### src/rtl/multi_port_regfile_pkg.sv
// regfile_pkg: shared defaults and sizing/slicing helpers for the multi-port register file.
package regfile_pkg;
    localparam int XLEN_DEF = 32;
    localparam int DEPTH_DEF = 32;
    localparam int NREAD_DEF = 2;

    function automatic int addr_width(input int depth);
        return depth > 1 ? $clog2(depth) : 1;
    endfunction

    // Low bit of port `port` inside a packed bus of `width`-bit fields.
    function automatic int slice_lo(input int port, input int width);
        return port * width;
    endfunction
endpackage

### src/rtl/multi_port_regfile_if.sv
// multi_port_regfile_if: read, writeback and reservation signals of the register file.
interface multi_port_regfile_if
    import regfile_pkg::*;
#(
    parameter int XLEN = XLEN_DEF,
    parameter int DEPTH = DEPTH_DEF,
    parameter int NREAD = NREAD_DEF,
    parameter int AW = addr_width(DEPTH)
);
    logic [NREAD-1:0] readEn;
    logic [NREAD*AW-1:0] readAddr;
    logic [NREAD*XLEN-1:0] readData;
    logic [NREAD-1:0] readBusy;
    logic wrEn0;
    logic wrEn1;
    logic [AW-1:0] wrAddr0;
    logic [AW-1:0] wrAddr1;
    logic [XLEN-1:0] wrData0;
    logic [XLEN-1:0] wrData1;
    logic reserveEn;
    logic [AW-1:0] reserveAddr;
    logic flush;

    modport master (
        output readEn, readAddr, wrEn0, wrEn1, wrAddr0, wrAddr1, wrData0, wrData1,
               reserveEn, reserveAddr, flush,
        input  readData, readBusy
    );

    modport slave (
        input  readEn, readAddr, wrEn0, wrEn1, wrAddr0, wrAddr1, wrData0, wrData1,
               reserveEn, reserveAddr, flush,
        output readData, readBusy
    );
endinterface

### src/rtl/multi_port_regfile_scoreboard.sv
// regfile_scoreboard: busy bit per register for issue-stage hazard checks.
module regfile_scoreboard
    import regfile_pkg::*;
#(
    parameter int DEPTH = DEPTH_DEF,
    parameter int NREAD = NREAD_DEF,
    parameter int ZERO_REG = 1,
    localparam int AW = addr_width(DEPTH)
) (
    input  logic clk,
    input  logic rst_n,
    input  logic wr_en0,
    input  logic [AW-1:0] wr_addr0,
    input  logic wr_en1,
    input  logic [AW-1:0] wr_addr1,
    input  logic reserve_en,
    input  logic [AW-1:0] reserve_addr,
    input  logic flush,
    input  logic [NREAD*AW-1:0] read_addr,
    output logic [NREAD-1:0] read_busy
);
    logic [DEPTH-1:0] busy;
    logic [DEPTH-1:0] nxt;
    logic res;

    assign res = reserve_en && !(ZERO_REG != 0 && reserve_addr == '0);

    // Later assignments win: reservation beats retire clear, flush beats everything.
    always_comb begin
        nxt = busy;
        if (wr_en0) nxt[wr_addr0] = 1'b0;
        if (wr_en1) nxt[wr_addr1] = 1'b0;
        if (res) nxt[reserve_addr] = 1'b1;
        if (flush) nxt = '0;
    end

    always_ff @(posedge clk or negedge rst_n) begin
        if (!rst_n) busy <= '0;
        else busy <= nxt;
    end

    for (genvar g = 0; g < NREAD; g++) begin : g_busy
        logic [AW-1:0] ra;
        assign ra = read_addr[slice_lo(g, AW) +: AW];
        assign read_busy[g] = busy[ra] && !(ZERO_REG != 0 && ra == '0);
    end
endmodule

### src/rtl/multi_port_regfile.sv
// multi_port_regfile: two-write, NREAD-read register file with write-first bypass
// into registered read ports and an integrated busy-bit scoreboard.
module multi_port_regfile
    import regfile_pkg::*;
#(
    parameter int XLEN = XLEN_DEF,
    parameter int DEPTH = DEPTH_DEF,
    parameter int NREAD = NREAD_DEF,
    parameter int ZERO_REG = 1
) (
    input logic clk,
    input logic rst_n,
    multi_port_regfile_if.slave bus
);
    localparam int AW = addr_width(DEPTH);

    logic [XLEN-1:0] mem [DEPTH];
    logic w0;
    logic w1;

    assign w0 = bus.wrEn0 && !(ZERO_REG != 0 && bus.wrAddr0 == '0);
    assign w1 = bus.wrEn1 && !(ZERO_REG != 0 && bus.wrAddr1 == '0);

    // Lane 1 is written last so it wins an address collision.
    always_ff @(posedge clk or negedge rst_n) begin
        if (!rst_n) begin
            for (int i = 0; i < DEPTH; i++) mem[i] <= '0;
        end else begin
            if (w0) mem[bus.wrAddr0] <= bus.wrData0;
            if (w1) mem[bus.wrAddr1] <= bus.wrData1;
        end
    end

    for (genvar g = 0; g < NREAD; g++) begin : g_rd
        logic [AW-1:0] ra;
        logic [XLEN-1:0] nxt;
        logic [XLEN-1:0] q;
        assign ra = bus.readAddr[slice_lo(g, AW) +: AW];
        always_comb
            nxt = (ZERO_REG != 0 && ra == '0) ? '0 :
                  (w1 && bus.wrAddr1 == ra) ? bus.wrData1 :
                  (w0 && bus.wrAddr0 == ra) ? bus.wrData0 : mem[ra];
        always_ff @(posedge clk or negedge rst_n) begin
            if (!rst_n) q <= '0;
            else if (bus.readEn[g]) q <= nxt;
        end
        assign bus.readData[slice_lo(g, XLEN) +: XLEN] = q;
    end

    regfile_scoreboard #(
        .DEPTH(DEPTH),
        .NREAD(NREAD),
        .ZERO_REG(ZERO_REG)
    ) u_sb (
        .clk(clk),
        .rst_n(rst_n),
        .wr_en0(bus.wrEn0),
        .wr_addr0(bus.wrAddr0),
        .wr_en1(bus.wrEn1),
        .wr_addr1(bus.wrAddr1),
        .reserve_en(bus.reserveEn),
        .reserve_addr(bus.reserveAddr),
        .flush(bus.flush),
        .read_addr(bus.readAddr),
        .read_busy(bus.readBusy)
    );
endmodule
### src/flat_wrapper.sv
// flat-port wrapper written by rule: the top's interface ports become plain ports
module multi_port_regfile_flat import regfile_pkg::*;
#(
    parameter int XLEN = XLEN_DEF,
    parameter int DEPTH = DEPTH_DEF,
    parameter int NREAD = NREAD_DEF,
    parameter int ZERO_REG = 1
)
  (clk, rst_n, bus_readEn, bus_readAddr, bus_wrEn0, bus_wrEn1, bus_wrAddr0, bus_wrAddr1, bus_wrData0, bus_wrData1, bus_reserveEn, bus_reserveAddr, bus_flush, bus_readData, bus_readBusy);
  multi_port_regfile_if #(.XLEN(XLEN), .DEPTH(DEPTH), .NREAD(NREAD)) bus_i ();
  input logic clk;
  input logic rst_n;
  input wire logic [$bits(bus_i.readEn)-1:0] bus_readEn;
  input wire logic [$bits(bus_i.readAddr)-1:0] bus_readAddr;
  input wire logic [$bits(bus_i.wrEn0)-1:0] bus_wrEn0;
  input wire logic [$bits(bus_i.wrEn1)-1:0] bus_wrEn1;
  input wire logic [$bits(bus_i.wrAddr0)-1:0] bus_wrAddr0;
  input wire logic [$bits(bus_i.wrAddr1)-1:0] bus_wrAddr1;
  input wire logic [$bits(bus_i.wrData0)-1:0] bus_wrData0;
  input wire logic [$bits(bus_i.wrData1)-1:0] bus_wrData1;
  input wire logic [$bits(bus_i.reserveEn)-1:0] bus_reserveEn;
  input wire logic [$bits(bus_i.reserveAddr)-1:0] bus_reserveAddr;
  input wire logic [$bits(bus_i.flush)-1:0] bus_flush;
  output wire logic [$bits(bus_i.readData)-1:0] bus_readData;
  output wire logic [$bits(bus_i.readBusy)-1:0] bus_readBusy;
  assign bus_i.readEn = bus_readEn;
  assign bus_i.readAddr = bus_readAddr;
  assign bus_i.wrEn0 = bus_wrEn0;
  assign bus_i.wrEn1 = bus_wrEn1;
  assign bus_i.wrAddr0 = bus_wrAddr0;
  assign bus_i.wrAddr1 = bus_wrAddr1;
  assign bus_i.wrData0 = bus_wrData0;
  assign bus_i.wrData1 = bus_wrData1;
  assign bus_i.reserveEn = bus_reserveEn;
  assign bus_i.reserveAddr = bus_reserveAddr;
  assign bus_i.flush = bus_flush;
  assign bus_readData = bus_i.readData;
  assign bus_readBusy = bus_i.readBusy;
  multi_port_regfile #(.XLEN(XLEN), .DEPTH(DEPTH), .NREAD(NREAD), .ZERO_REG(ZERO_REG)) u_core (.clk(clk), .rst_n(rst_n), .bus(bus_i));
endmodule
### config.mk
export PLATFORM = asap7
export DESIGN_NAME = multi_port_regfile_flat
export DESIGN_NICKNAME = d
export VERILOG_FILES = /design/src/rtl/multi_port_regfile_pkg.sv /design/src/rtl/multi_port_regfile_if.sv /design/src/rtl/multi_port_regfile_scoreboard.sv /design/src/rtl/multi_port_regfile.sv /design/src/flat_wrapper.sv
export SDC_FILE = /design/constraint.sdc
export NUM_CORES = 2
export LEC_CHECK = 0
export BUFFER_PORTS_ARGS = -buffer_cell BUFx2_ASAP7_75t_R
export CAP_MARGIN = 25
export CORE_MARGIN = 1
export CORE_UTILIZATION = 55
export CORNER = TC
export DETAILED_ROUTE_END_ITERATION = 16
export GPL_TIMING_DRIVEN = 0
export PLACE_DENSITY = 0.74
export SETUP_SLACK_MARGIN = 40.0
export SYNTH_ARGS = -nofsm -noshare
export SYNTH_HDL_FRONTEND = slang
export SYNTH_SLANG_ARGS = --single-unit
### constraint.sdc
# times in ps, capacitances in fF
create_clock -name clk -period 850 [get_ports clk]
set_clock_uncertainty 5 [all_clocks]
set_input_delay 85 -clock clk [delete_from_list [all_inputs] [get_ports clk]]
set_output_delay 85 -clock clk [all_outputs]
set_load 1 [all_outputs]
==> impl_metrics.json <==
{
  "outcome": "completed",
  "final_common_cell": "NAND2x1",
  "first_iter_violations": 5640,
  "grt_first_pass_wirelength_mm": 77.65,
  "synth_area_mm2": 0.001178,
  "htreeDepth": 3,
  "drc": 0,
  "period_share_pct": 73.94,
  "clk_path_buf_depth": 3,
  "stdcell_count": 10770,
  "worst_pin_slew_ps": 289.8,
  "vias": 122100,
  "synthArstFlopShare_pct": 100.0,
  "multiInputGateArea_um2": 658.3,
  "hpwl_mm": 47.58,
  "min_to": "u_core.mem[327]",
  "finalHoldViolCount": 0,
  "max_freq_mhz": 1591,
  "n_fill_cell": 11400,
  "avgSynthCellArea_um2": 0.1309,
  "rsz0062_at_grt": "no",
  "clk_latency_ps": 111,
  "r2r_setup_slack_ps": 535,
  "power.leakage_nw": 897.1,
  "timing.final.ws_setup_ps": 221.5,
  "firstDrtPassIters": 9,
  "cts_root_buffer": "BUFx16f",
  "cap_violations": 0,
  "ys_types": 45,
  "holdCritStartpoint": "bus_wrData1[7]",
  "place_area_mm2": 0.001252,
  "r2r_cells": 6,
  "num_antenna_cells": 0,
  "power.density_mw_per_mm2": 4827,
  "startpoint_type": "input port",
  "design_area_mm2": 0.001288,
  "core-area_mm2": 0.002134,
  "ioPinCount": 163,
  "wire_per_inst_um": 5.741,
  "finalWirelength_mm": 61.82,
  "min_period_ps": 628.5,
  "synthFlopType": "DFFASRHQNx1",
  "postCtsHoldBufs": 2,
  "worstPathArrival_ps": 538,
  "p_total_mw": 6.217,
  "cts_buffers": 67,
  "ys_ff_latch": 1088,
  "ff_latch_area_um2": 412.4,
  "critPathMaxFanout": 10,
  "io_buffer_count": 112,
  "hold_depth": 2,
  "required_ps": 760,
  "rows": 171,
  "initial_core_util_pct": 55.22,
  "layout.nets": 10380,
  "cts_setup_buffers": 0,
  "ir_worst_vdd_mv": 2.369,
  "cts_tree": "done",
  "grt_pass1_vias": 93640,
  "drv_slew": 0,
  "track_usage_pct": 30.15,
  "area_growth_pct": 9.294,
  "synthesis.instances": 9004,
  "dieArea_mm2": 0.002332,
  "ctsResizeCount": 0,
  "die-height_um": 48.29,
  "vias_per_cell": 11.34,
  "overflow": 0,
  "ant_nets": 0,
  "dpl_worst_slack_ps": 246.6,
  "cts_num_sinks": 1088,
  "clk_pin_slew_ps": 16,
  "ys_warn_count": 1,
  "die_w_um": 48.29,
  "ys_seq_area_share_pct": 35.00,
  "hold_path_class": "in2reg",
  "mostFrequentLayoutCells": "1231 x NAND2x1, 1116 x BUFx2, 1088 x DFFASRHQNx1, 1088 x TIEHIx1, 935 x OA211x2",
  "reg2reg_to": "u_core.g_rd[0].q[31]",
  "path_class": "in2out",
  "grt_max_degree": 102,
  "rr_startpoint": "u_core.mem[159]",
  "gp_congestion": 0.8441,
  "drive_gt1_share_pct": 36.16,
  "fin_util_pct": 60.35,
  "setup_viol": 0,
  "placed_cells": 10640,
  "endpoint_kind": "output port",
  "slew_headroom_pct": 9.441
}
[metal layers]
metal  track usage (%)  routed length, um  vias to the layer above
M1                   -                  -                    33640
M2               55.15              13010                    61470
M3               49.51              23600                    20090
M4               27.12              16390                     5464
M5               19.70               7188                     1322
M6               1.586               1424                      117
M7              0.5528                211                        -
[area by class of cell]
class / instances / area share [%]
tie cells: 1088 / 3.695
clock inverters: 29 / 0.2445
repair buffers: 127 / 1.095
plain buffers: 1093 / 6.372
clock buffers: 94 / 2.504
flip-flops and latches: 1088 / 32.02
inverters: 584 / 1.986
well taps: 428 / 0.9690
multi-input cells: 6238 / 51.11
[how the worst max path moves through the flow]
stage	start	to	slack, ps	cells after the start
final	bus_readAddr[5]	bus_readBusy[1]	222	10
after global routing	bus_readAddr[5]	bus_readBusy[1]	238	10
after CTS	bus_readAddr[5]	bus_readBusy[1]	245	10
after detailed placement	bus_readAddr[5]	bus_readBusy[1]	247	10
after global placement	rst_n	u_core.mem[251]	-1522	1
after floorplan	bus_readAddr[0]	bus_readBusy[0]	423	9
[cells in the mapped netlist (all sizes together), types with 11 or more instances]
cell | instances | area [um2]
AND2 | 349 | 30.59
AND3 | 104 | 9.098
AO21 | 456 | 39.89
AO22 | 47 | 6.328
AO221 | 520 | 75.82
AO222 | 24 | 4.199
AO32 | 40 | 4.666
AOI21 | 517 | 60.30
AOI211 | 19 | 3.324
AOI22 | 58 | 8.456
AOI221 | 13 | 2.654
BUF | 1093 | 82.07
DFFASRHQN | 1088 | 412.4
INV | 584 | 25.57
NAND2 | 1236 | 108.4
NOR2 | 595 | 52.05
OA21 | 923 | 94.20
OA211 | 935 | 109.1
OA22 | 11 | 1.604
OA222 | 88 | 15.40
OAI21 | 19 | 2.216
OR3 | 157 | 13.75
OR4 | 17 | 1.735
OR5 | 48 | 5.599
[logic make-up after synthesis]
| family | Yosys count | synth area share [%] |
|---|---|---|
| XOR/XNOR | 20 | 0.2722 |
| buffers and inverters | 1677 | 9.134 |
| AO/OA/AOI/OAI | 3698 | 36.70 |
| AND/OR/NAND/NOR | 2520 | 18.89 |
| other | 1 | 0.003712 |
| flip-flops | 1088 | 35.00 |
[critical path, cell delays in order]
cell and delay, ps:
BUFx2 27, BUFx6f 32, BUFx2 41, BUFx2 64
BUFx2 72, OA211x2 62, OA21x2 25, OR3x1 31
AO32x1 45, BUFx2 28
[where the power goes]
part	internal, mW	switching [mW]	total, mW	leakage, nW
Clock	0.865	0.644	1.51	55.6
Sequential	1.93	0.430	2.36	200
Combinational	1.21	1.13	2.34	642
Total	4.01	2.21	6.22	897
[flip-flops by register name, indices dropped and copies added, names as in the netlist]
register          cells
u_core.mem          992
u_core.g_rd.q        64
u_core.u_sb.busy     32
[through the flow]
step	setup TNS, ps	hold slack [ps]
after floorplan	0	58.84
after CTS	0	0.1115
after global placement	-1434250	65.16
final	0	12.22
after global routing	0	10.50
after detailed placement	0	65.02
Power figures use the tool's default switching activity.
